[config.mk]
export PLATFORM = ihp-sg13g2
export DESIGN_NAME = wb_cmd_master
export DESIGN_NICKNAME = d
export VERILOG_FILES = /design/src/rtl/wb_cmd_master_pkg.sv /design/src/rtl/wb_timeout_cnt.sv /design/src/rtl/wb_cmd_master.sv
export SDC_FILE = /design/constraint.sdc
export NUM_CORES = 1
export LEC_CHECK = 0
export BUFFER_PORTS_ARGS = -buffer_cell sg13g2_buf_1
export CAP_MARGIN = 10
export CELL_PAD_IN_SITES_DETAIL_PLACEMENT = 1
export CELL_PAD_IN_SITES_GLOBAL_PLACEMENT = 1
export CORE_UTILIZATION = 43
export DETAILED_ROUTE_END_ITERATION = 16
export PLACE_DENSITY = 0.95
export SLEW_MARGIN = 30
export SYNTH_ARGS = -nofsm -noshare
export SYNTH_HDL_FRONTEND = slang
export SYNTH_SLANG_ARGS = --single-unit
[constraint.sdc]
create_clock -name clk -period 2.5 [get_ports clk]
set_input_delay 0.25 -clock clk [delete_from_list [all_inputs] [get_ports clk]]
set_output_delay 0.25 -clock clk [all_outputs]
set_load 0.01 [all_outputs]
[src/rtl/wb_cmd_master_pkg.sv]
// rtl/wb_cmd_master_pkg.sv - shared types and defaults for the Wishbone command master
package wb_cmd_master_pkg;

  localparam int DEF_ADR_W   = 3;
  localparam int DEF_DAT_W   = 8;
  localparam int DEF_TIMEOUT = 16;

  typedef enum logic [1:0] {
    IDLE = 2'd0,
    BUS  = 2'd1,
    RESP = 2'd2
  } state_t;

  typedef struct packed {
    logic                 we;
    logic [DEF_ADR_W-1:0] adr;
    logic [DEF_DAT_W-1:0] dat;
  } cmd_t;

  typedef struct packed {
    logic [DEF_DAT_W-1:0] dat;
    logic                 err;
  } rsp_t;

  // Counter must hold TIMEOUT itself so it can saturate one past the last bus cycle.
  function automatic int cnt_width(input int timeout);
    return $clog2(timeout + 1);
  endfunction

endpackage

[src/rtl/wb_timeout_cnt.sv]
// rtl/wb_timeout_cnt.sv - saturating bus-cycle counter with an expiry flag
module wb_timeout_cnt
  import wb_cmd_master_pkg::*;
#(
  parameter int TIMEOUT = DEF_TIMEOUT,
  localparam int CNT_W  = cnt_width(TIMEOUT)
) (
  input  logic             clk,
  input  logic             rst,
  input  logic             clear_i,
  input  logic             enable_i,
  output logic             expired_o,
  output logic [CNT_W-1:0] count_o
);

  localparam logic [CNT_W-1:0] LAST = CNT_W'(TIMEOUT - 1);
  localparam logic [CNT_W-1:0] SAT  = CNT_W'(TIMEOUT);

  logic [CNT_W-1:0] count_q, count_d;

  always_comb begin
    count_d = count_q;
    if (clear_i) begin
      count_d = '0;
    end else if (enable_i && (count_q != SAT)) begin
      count_d = count_q + CNT_W'(1);
    end
  end

  always_ff @(posedge clk or negedge rst) begin
    if (!rst) begin
      count_q <= '0;
    end else begin
      count_q <= count_d;
    end
  end

  assign expired_o = (count_q >= LAST);
  assign count_o   = count_q;

endmodule

[src/rtl/wb_cmd_master.sv]
// rtl/wb_cmd_master.sv - Wishbone classic single-access initiator driven by a command/response stream
module wb_cmd_master
  import wb_cmd_master_pkg::*;
#(
  parameter int ADR_W   = DEF_ADR_W,
  parameter int DAT_W   = DEF_DAT_W,
  parameter int TIMEOUT = DEF_TIMEOUT
) (
  input  logic             clk,
  input  logic             rst,
  input  logic             cmd_valid,
  output logic             cmd_ready,
  input  logic             cmd_we,
  input  logic [ADR_W-1:0] cmd_adr,
  input  logic [DAT_W-1:0] cmd_dat,
  output logic             rsp_valid,
  input  logic             rsp_ready,
  output logic [DAT_W-1:0] rsp_dat,
  output logic             rsp_err,
  output logic [ADR_W-1:0] wbm_adr_o,
  output logic [DAT_W-1:0] wbm_dat_o,
  input  logic [DAT_W-1:0] wbm_dat_i,
  output logic             wbm_we_o,
  output logic             wbm_stb_o,
  output logic             wbm_cyc_o,
  input  logic             wbm_ack_i
);

  localparam int CNT_W = cnt_width(TIMEOUT);

  localparam logic [1:0] ST_IDLE = IDLE;
  localparam logic [1:0] ST_BUS  = BUS;
  localparam logic [1:0] ST_RESP = RESP;

  logic [1:0]       state_q, state_d;
  logic             cmd_ready_q;
  logic             rsp_valid_q;
  logic [DAT_W-1:0] rsp_dat_q;
  logic             rsp_err_q;
  logic [ADR_W-1:0] adr_q;
  logic [DAT_W-1:0] dat_q;
  logic             we_q;
  logic             cyc_q;

  logic             cmd_fire, rsp_fire, bus_ack, bus_timeout;
  logic             tmo_expired, tmo_last;
  logic [CNT_W-1:0] tmo_count;

  wb_timeout_cnt #(
    .TIMEOUT (TIMEOUT)
  ) u_timeout_cnt (
    .clk       (clk),
    .rst       (rst),
    .clear_i   (rsp_fire),
    .enable_i  (state_q == ST_BUS),
    .expired_o (tmo_expired),
    .count_o   (tmo_count)
  );

  // Fire the timeout only on the limit cycle itself, never from a saturated count.
  assign tmo_last    = tmo_expired && (tmo_count <= CNT_W'(TIMEOUT - 1));

  assign cmd_fire    = (state_q == ST_IDLE) && cmd_valid && cmd_ready_q;
  assign rsp_fire    = (state_q == ST_RESP) && rsp_ready;
  assign bus_ack     = (state_q == ST_BUS) && wbm_ack_i;
  assign bus_timeout = (state_q == ST_BUS) && !wbm_ack_i && tmo_last;

  always_comb begin
    state_d = state_q;
    case (state_q)
      ST_IDLE: if (cmd_fire)               state_d = ST_BUS;
      ST_BUS:  if (bus_ack || bus_timeout) state_d = ST_RESP;
      ST_RESP: if (rsp_fire)               state_d = ST_IDLE;
      default:                             state_d = ST_IDLE;
    endcase
  end

  // cmd_ready follows the next state so it drops on the very edge that accepts.
  always_ff @(posedge clk or negedge rst) begin
    if (!rst) begin
      state_q     <= ST_IDLE;
      cmd_ready_q <= 1'b0;
      rsp_valid_q <= 1'b0;
      rsp_dat_q   <= '0;
      rsp_err_q   <= 1'b0;
      adr_q       <= '0;
      dat_q       <= '0;
      we_q        <= 1'b0;
      cyc_q       <= 1'b0;
    end else begin
      state_q     <= state_d;
      cmd_ready_q <= (state_d == ST_IDLE);
      case (state_q)
        ST_IDLE: begin
          if (cmd_fire) begin
            adr_q <= cmd_adr;
            dat_q <= cmd_dat;
            we_q  <= cmd_we;
            cyc_q <= 1'b1;
          end
        end
        ST_BUS: begin
          if (bus_ack) begin
            cyc_q       <= 1'b0;
            rsp_dat_q   <= we_q ? '0 : wbm_dat_i;
            rsp_err_q   <= 1'b0;
            rsp_valid_q <= 1'b1;
          end else if (bus_timeout) begin
            cyc_q       <= 1'b0;
            rsp_dat_q   <= '0;
            rsp_err_q   <= 1'b1;
            rsp_valid_q <= 1'b1;
          end
        end
        ST_RESP: begin
          if (rsp_fire) begin
            rsp_valid_q <= 1'b0;
          end
        end
        default: ;
      endcase
    end
  end

  assign cmd_ready = cmd_ready_q;
  assign rsp_valid = rsp_valid_q;
  assign rsp_dat   = rsp_dat_q;
  assign rsp_err   = rsp_err_q;
  assign wbm_adr_o = adr_q;
  assign wbm_dat_o = dat_q;
  assign wbm_we_o  = we_q;
  assign wbm_cyc_o = cyc_q;
  assign wbm_stb_o = cyc_q;

endmodule

==> results.json, run 1 <==
{
  "wirelength_um": 5100,
  "cts_tree": "built",
  "metal2_length_um": 2582,
  "cap_viol_max_count": 0,
  "r2r_cells": 4,
  "grt_usage": 0.06490,
  "crit_chain": "inv_2 > nand4_1 > buf_1 > mux2_1",
  "switching_share": 0.2438,
  "place_hpwl_um": 4136,
  "ff2ff_setup_slack_ns": 1.25,
  "fanout_violations": 0,
  "final_hold_viol_count": 0,
  "final_common_cell": "buf_1",
  "ys_seq_elements": 31,
  "design.die.area_sq_mm": 0.01219,
  "hp-start": "wbm_dat_i[4]",
  "rows": 19,
  "p_seq_frac": 0.603,
  "ys_types": 24,
  "coreArea_sq_mm": 0.005378,
  "clk_pin_slew_worst_paths_ns": 0.04,
  "critical_path_class": "reg2reg",
  "worstMarginPinSlew_ns": 0.5014,
  "gr-total-overflow": 0,
  "drt_iter0_drc": 67,
  "cts_max_level": 3,
  "drc": 0,
  "pwr-share-comb": 0.256,
  "ant_nets": 0,
  "postCtsHoldBufs": 0,
  "num_vias": 1061,
  "postCtsSetupBuffers": 0,
  "max_stage_delay_ns": 0.42,
  "grt_pass1_vias": 1250,
  "cts_buffer_depth": 2,
  "clockPowerShare": 0.141,
  "p_leak_uw": 0.1478,
  "antenna_cells": 0,
  "cp.arrival_ns": 1.35,
  "mostFrequentLayoutCells": "buf_1 (59), dfrbpq_1 (31), nand2_1 (13), o21ai_1 (13), mux2_1 (12)",
  "startpoint_type": "flip-flop",
  "tns_ns": 0,
  "syn_inst": 116,
  "holdPathStages": 3,
  "tapCellCount": 0,
  "end_kind": "flip-flop",
  "finalSetupViolCount": 0,
  "cts_resized": 0,
  "cts_buffers": 9,
  "grt_first_pass_wirelength_um": 8452,
  "cp_top_family": "simple AND/OR/NAND/NOR gates",
  "finalCriticalPeriod_ns": 1.250,
  "postPlaceCellArea_sq_mm": 0.002785,
  "cellPowerDensity_mw_per_mm2": 608.4,
  "finClkSkew_ns": 0.003991,
  "yosys_warnings": 1,
  "insertion_delay_ns": 0.22,
  "cts.sinks": 31,
  "hold_class": "in2reg",
  "r2r-end": "wbm_dat_o[7]",
  "synth.yosys.seq_area_share": 0.6209,
  "io_pins": 50,
  "cp_slowest_cell": "nand4_1",
  "peakVddDrop_uv": 5627,
  "syn-num-nets": 141,
  "critPathBufInv": 2,
  "status": "finished, final reports clean",
  "drv_slew": 0,
  "slew_headroom": 0.8000,
  "routed-wl-metal4_um": 34,
  "area_growth_pct": 19.44,
  "p_switching_uw": 433.3,
  "required_ns": 2.60,
  "cts_root_buffer": "buf_4",
  "fp.dieW_um": 110.4,
  "grt_start_max_net_pins": 9,
  "antenna_found_initial": 0,
  "drive_gt1_frac": 0.06704,
  "fp.dieH_um": 110.4,
  "port_buffers": 49,
  "r2r-start": "state_q[1]",
  "avgViaCountPerCell": 5.927,
  "fin_nets": 205,
  "synth_area_sq_mm": 0.002446,
  "grt_setup_unrepaired": "no",
  "wl_per_cell_um": 28.49,
  "drt_pre_antenna_iters": 4,
  "initial_core_util": 0.4548,
  "crit_fanout": 8,
  "dr_wl_metal3_um": 2482,
  "max_freq_mhz": 799.9,
  "min_period_over_period": 0.5001,
  "p_int_uw": 1344,
  "syn_avg_cell_area_sq_um": 21.08,
  "final_area_sq_mm": 0.002921,
  "hold_path_end": "rsp_dat[4]",
  "gp_congestion": 0.5487
}
==> sequential cells by signal, indices dropped and copies added, names as in the netlist <==
signal and count:
rsp_valid 1, state_q 2, wbm_adr_o 3, u_timeout_cnt.count_o 5, wbm_cyc_o 1, cmd_ready 1
rsp_err 1, wbm_dat_o 8, rsp_dat 8, wbm_we_o 1
==> worst register-to-register path, delay by kind of cell (launching register included) <==
family / cells / stage delay, ns
buffers and inverters: 2 / 0.34
AND/OR/NAND/NOR: 1 / 0.43
multiplexers: 1 / 0.18
flip-flops: 1 / 0.20
==> Yosys cell counts, drive strengths merged <==
library cell	n	area [sq um]
dfrbpq	31	1519
nand2	13	94.35
o21ai	13	117.9
mux2	12	217.7
nand3b	9	114.3
inv	7	39.92
buf	6	88.91
nor2	6	47.17
a21oi	3	27.22
nor3	3	34.47
and2	2	18.14
nand2b	2	18.14
or2	2	18.14
xnor2	2	29.03
a221oi	1	14.52
and3	1	12.70
nand4	1	10.89
nor4	1	10.89
or3	1	12.70
==> worst max path at each step <==
stage,to,slack [ns],cells past startpoint,from
floorplan,wbm_adr_o[0],1.70,4,cmd_valid
global route,wbm_dat_o[7],1.15,4,state_q[1]
global placement,wbm_dat_o[3],1.25,4,cmd_valid
detailed placement,wbm_dat_o[2],1.17,4,cmd_valid
finish,wbm_dat_o[7],1.25,4,state_q[1]
CTS,wbm_dat_o[2],1.24,4,state_q[1]
==> metrics by stage <==
stage,power [uW],cells,setup slack [ns],hold slack [ns],util
after floorplan,1360,116,1.697,0.2856,-
after global placement,1511,169,1.246,0.2806,0.5179
after detailed placement,1547,169,1.168,0.2839,0.5179
after CTS,1801,179,1.240,0.1915,0.5432
after global routing,1889,179,1.146,0.1857,0.5432
final,1777,179,1.250,0.1992,0.5432
==> layer usage <==
layer | vias to the layer above | part of all wire | global-route usage
Metal1 | 544 | - | -
Metal2 | 508 | 0.51 | 0.1568
Metal3 | 9 | 0.49 | 0.1087
Metal4 | 0 | 0.0067 | 0
Metal5 | - | 0 | 0
==> power by group through the flow <==
stage	registers [uW]	clock network, uW	logic, uW
after floorplan	1100	0	256
after global placement	1070	0	442
after detailed placement	1080	0	468
after CTS	1080	259	467
after global routing	1090	284	514
final	1070	250	455
==> area by class of cell <==
| type | count | area (sq um) |
|---|---|---|
| inverters | 7 | 39.92 |
| clock buffers | 9 | 130.6 |
| fillers | 374 | 2457 |
| repair buffers | 59 | 428.2 |
| multi-input cells | 72 | 798.3 |
| clock inverters | 1 | 5.443 |
| flip-flops and latches | 31 | 1519 |
==> cells by family (layout without fill, tap and decap cells) <==
logic type,count (synthesis),count (layout),synth area share
AO/OA/AOI/OAI,17,17,0.06528
XOR/XNOR,2,2,0.01187
buffers and inverters,13,76,0.05267
flip-flops,31,31,0.6209
multiplexers,12,12,0.08902
AND/OR/NAND/NOR,41,41,0.1602
Note: power is estimated with default switching activity, not from simulation.
==> run 2, diff against run 1 <==
- CORE_UTILIZATION: 43 -> 40
- PLACE_DENSITY: 0.95 -> 0.92
- clock period: 2.5 -> 1.2 ns (I/O delays scaled with it)
==> run 2 against run 1 <==
Against the previous run: utilization fell by 4.5 points; total power is 110% higher; global-route usage fell by 0.53 points; combinational power grew 110%; critical path depth rose by 1; worst setup slack got worse by 1.1 ns; flip-flop and latch count did not move; hold slack worse by 0.13 ns; critical path type unchanged; highest routed layer unchanged.
==> results.json, run 2 (synthesis results as in run 1) <==
{
  "pwr-share-comb": 0.257,
  "cts_resized": 0,
  "clk_pin_slew_worst_paths_ns": 0.04,
  "antenna_cells": 0,
  "mostFrequentLayoutCells": "buf_1 (60), dfrbpq_1 (31), nand2_1 (13), o21ai_1 (13), mux2_1 (12)",
  "port_buffers": 49,
  "ant_nets": 0,
  "gr-total-overflow": 0,
  "status": "finished, final reports clean",
  "drt_pre_antenna_iters": 3,
  "wl_per_cell_um": 28.22,
  "p_int_uw": 2801,
  "fp.dieH_um": 113.2,
  "max_stage_delay_ns": 0.20,
  "dr_wl_metal3_um": 2208,
  "dp_slack_ns": 0.1749,
  "postCtsSetupBuffers": 0,
  "drt_iter0_drc": 67,
  "io_pins": 50,
  "max_freq_mhz": 966.9,
  "cp.arrival_ns": 1.14,
  "whs_ns": 0.07216,
  "end_kind": "flip-flop",
  "avgViaCountPerCell": 5.628,
  "clockPowerShare": 0.138,
  "layout_setup_ws_ns": 0.1658,
  "min_period_over_period": 0.8618,
  "area_growth_pct": 19.73,
  "fanout_violations": 0,
  "switching_share": 0.2413,
  "tapCellCount": 0,
  "drv_slew": 0,
  "metal2_length_um": 2837,
  "crit_chain": "nand2b_1 > buf_1 > nor2_1 > a221oi_1 > or2_1",
  "p_seq_frac": 0.605,
  "cp_slowest_cell": "dfrbpq_1",
  "crit_fanout": 6,
  "final_common_cell": "buf_1",
  "drive_gt1_frac": 0.06667,
  "coreArea_sq_mm": 0.005879,
  "grt_usage": 0.05964,
  "stdcell_count": 180,
  "p_leak_uw": 0.1796,
  "num-fill-cells": 406,
  "cap_viol_max_count": 0,
  "design.die.area_sq_mm": 0.01281,
  "dp_cells": 170,
  "initial_core_util": 0.4160,
  "final_hold_viol_count": 0,
  "finClkSkew_ns": 0.002497,
  "num_vias": 1013,
  "routed-wl-metal4_um": 34,
  "antenna_found_initial": 0,
  "hold_class": "in2reg",
  "cts_tree": "built",
  "finalCriticalPeriod_ns": 1.034,
  "place_hpwl_um": 4149,
  "worstMarginPinSlew_ns": 0.2285,
  "cts.sinks": 31,
  "finalSetupViolCount": 0,
  "grt_setup_unrepaired": "no",
  "required_ns": 1.30,
  "grt_pass1_vias": 1184,
  "rows": 20,
  "fp.dieW_um": 113.2,
  "grt_first_pass_wirelength_um": 7970,
  "cts_buffers": 9,
  "cellPowerDensity_mw_per_mm2": 1261,
  "postCtsHoldBufs": 0,
  "grt_start_max_net_pins": 9,
  "peakVddDrop_uv": 7628,
  "startpoint_type": "flip-flop",
  "slew_headroom": 0.9089,
  "cts_buffer_depth": 2,
  "gp_congestion": 0.5212,
  "insertion_delay_ns": 0.22,
  "fin_nets": 206,
  "p_switching_uw": 890.7,
  "critical_path_class": "reg2reg",
  "drc": 0,
  "cts_max_level": 3,
  "wirelength_um": 5079,
  "tns_ns": 0,
  "cts_root_buffer": "buf_4"
}
run 2: worst max-delay path, delay by kind of cell, from the launching register on:
kind                   cells  cell delay [ns]
AOI/OAI and AO/OA          1             0.11
buffers and inverters      1             0.16
and+or+nand+nor            3             0.45
DFF                        1             0.20
run 2: path summary, 6_finish.rpt:
kind / from / end / slack [ns] / depth (start not counted)
max: state_q[1] / u_timeout_cnt.count_o[4] / 0.17 / 5
min: wbm_dat_i[5] / rsp_dat[5] / 0.07 / 3
max reg2reg: state_q[1] / u_timeout_cnt.count_o[4] / 0.17 / 5
min reg2reg: rsp_dat[5] / rsp_dat[5] / 0.30 / 2
max in group asynchronous: rst / wbm_dat_o[7] / 0.73 / 2
min in group asynchronous: rst / wbm_dat_o[2] / 0.18 / 1
run 2: layer usage:
layer | global-route usage | share of wire | vias up
Metal5 | 0 | 0 | -
Metal4 | 0 | 0.0067 | 0
Metal3 | 0.09086 | 0.43 | 5
Metal2 | 0.1556 | 0.56 | 461
Metal1 | - | - | 547
run 2: per-stage QoR:
| step | total power (uW) | instance area [sq um] | util |
|---|---|---|---|
| global route | 3902 | 2928 | 0.4981 |
| detailed placement | 3214 | 2792 | 0.4750 |
| CTS | 3733 | 2928 | 0.4981 |
| finish | 3692 | 2928 | 0.4981 |
| floorplan | 2833 | 2446 | - |
| global placement | 3148 | 2792 | 0.4750 |
run 2: cell type report:
class,count,area [sq um],share of cell area
clock buffers,9,130.6,0.04461
clock inverters,1,5.443,0.001859
flip-flops and latches,31,1519,0.5186
repair buffers,60,435.5,0.1487
inverters,7,39.92,0.01363
multi-input cells,72,798.3,0.2726
run 2: power by group through the flow:
stage | logic, uW | clock network (uW) | registers [uW]
global route | 1060 | 568 | 2270
CTS | 971 | 522 | 2240
detailed placement | 966 | 0 | 2250
floorplan | 532 | 0 | 2300
global placement | 927 | 0 | 2220
finish | 949 | 509 | 2230
==> run 3, diff against run 2 <==
- BUFFER_PORTS_ARGS: -buffer_cell sg13g2_buf_1 -> -buffer_cell sg13g2_buf_4
==> run 3 against run 2 <==
Against the previous run: flip-flop and latch count did not move; via count rose by 0.49%; die area did not move; highest routed layer unchanged; wire length fell by 0.16%; largest cell class unchanged; cell area rose by 12%.
==> results.json, run 3 (synthesis results as in run 1) <==
{
  "ant_nets": 0,
  "mostFrequentLayoutCells": "buf_4 (58), dfrbpq_1 (31), nand2_1 (13), o21ai_1 (13), mux2_1 (12)",
  "fin_nets": 206,
  "fp.dieH_um": 113.2,
  "drt_pre_antenna_iters": 4,
  "avgViaCountPerCell": 5.656,
  "peakVddDrop_uv": 9854,
  "wl_per_cell_um": 28.17,
  "status": "finished, final reports clean",
  "required_ns": 1.30,
  "finalCriticalPeriod_ns": 1.035,
  "multi_input_area_sq_um": 798.3,
  "postCtsSetupBuffers": 0,
  "coreArea_sq_mm": 0.005879,
  "cap_viol_max_count": 0,
  "finalSetupViolCount": 0,
  "grt_first_pass_wirelength_um": 7956,
  "final_common_cell": "buf_4",
  "startpoint_type": "flip-flop",
  "final_hold_viol_count": 0,
  "wirelength_um": 5071,
  "cellPowerDensity_mw_per_mm2": 1211,
  "fanout_violations": 0,
  "tapCellCount": 0,
  "final_area_sq_mm": 0.003284,
  "port_buffers": 49,
  "cts_root_buffer": "buf_4",
  "dr_wl_metal3_um": 2312,
  "initial_core_util": 0.4160,
  "grt_pass1_vias": 1146,
  "worstMarginPinSlew_ns": 0.2326,
  "grt_setup_unrepaired": "no",
  "postPlaceCellArea_sq_mm": 0.003148,
  "grt_start_max_net_pins": 9,
  "clk_pin_slew_worst_paths_ns": 0.04,
  "num_vias": 1018,
  "routed-wl-metal4_um": 28,
  "cts_buffer_depth": 2,
  "seqCellArea_sq_mm": 0.001519,
  "cts.sinks": 31,
  "hold_class": "in2reg",
  "drc": 0,
  "num-fill-cells": 373,
  "grt_usage": 0.05940,
  "end_kind": "flip-flop",
  "gr-total-overflow": 0,
  "insertion_delay_ns": 0.21,
  "cts_max_level": 3,
  "metal2_length_um": 2731,
  "cts_resized": 0,
  "slew_headroom": 0.9072,
  "io_pins": 50,
  "cp.arrival_ns": 1.14,
  "max_stage_delay_ns": 0.21,
  "tns_ns": 0,
  "cp_slowest_cell": "dfrbpq_1",
  "drv_slew": 0,
  "rows": 20,
  "crit_chain": "nand2b_1 > buf_1 > nor2_1 > a221oi_1 > or2_1",
  "whs_ns": 0.07398,
  "critical_path_class": "reg2reg",
  "antenna_found_initial": 0,
  "p_leak_uw": 0.1688,
  "place_hpwl_um": 4112,
  "crit_fanout": 6,
  "finClkSkew_ns": 0.003059,
  "min_period_over_period": 0.8623,
  "drt_iter0_drc": 52,
  "cts_tree": "built",
  "gp_congestion": 0.5194,
  "antenna_cells": 0,
  "max_freq_mhz": 966.4,
  "postCtsHoldBufs": 0,
  "design.die.area_sq_mm": 0.01281,
  "fp.dieW_um": 113.2,
  "drive_gt1_frac": 0.3389,
  "cts_buffers": 9,
  "area_growth_pct": 34.27
}
==> run 3: through the flow <==
stage                 util  setup slack, ns  total power (uW)  instances
finish              0.5586           0.1653              3978        180
global route        0.5586          0.06217              4188        180
CTS                 0.5586           0.1684              4020        180
detailed placement  0.5355           0.1655              3497        170
global placement    0.5355           0.2399              3439        170
floorplan                -           0.4128              2833        116
==> run 3: worst max-delay path, delay by kind of cell (launching register included) <==
family | cells | cell delay [ns]
simple gates | 3 | 0.46
flops | 1 | 0.21
buf+inv | 1 | 0.15
compound gates | 1 | 0.11
==> run 3: final timing paths <==
| kind | from | end | slack [ns] | cells past startpoint |
|---|---|---|---|---|
| worst min-delay path | wbm_dat_i[7] | rsp_dat[7] | 0.07 | 3 |
| max in group asynchronous | rst | wbm_dat_o[7] | 0.79 | 2 |
| worst min register to register | rsp_dat[7] | rsp_dat[7] | 0.30 | 2 |
| min in group asynchronous | rst | wbm_we_o | 0.11 | 1 |
| worst max register to register | state_q[0] | u_timeout_cnt.count_o[4] | 0.17 | 5 |
| worst max-delay path | state_q[0] | u_timeout_cnt.count_o[4] | 0.17 | 5 |
==> run 3: layout make-up <==
class | count | area share
multi-input cells | 72 | 0.2431
clock inverters | 1 | 0.001657
clock buffers | 9 | 0.03978
flip-flops and latches | 31 | 0.4624
repair buffers | 60 | 0.2409
inverters | 7 | 0.01215
==> run 3: layer usage <==
layer   global-route usage  vias to the layer above  share of wire
Metal1                   -                      553              -
Metal4                   0                        0         0.0055
Metal3             0.09258                        7           0.46
Metal5                   0                        -              0
Metal2              0.1522                      458           0.54
==> run 3: where the power goes <==
group | switching, uW | total (uW) | internal [uW]
logic | 477 | 1210 | 731
registers | 200 | 2260 | 2060
clock network | 235 | 511 | 276
total | 912 | 3980 | 3070
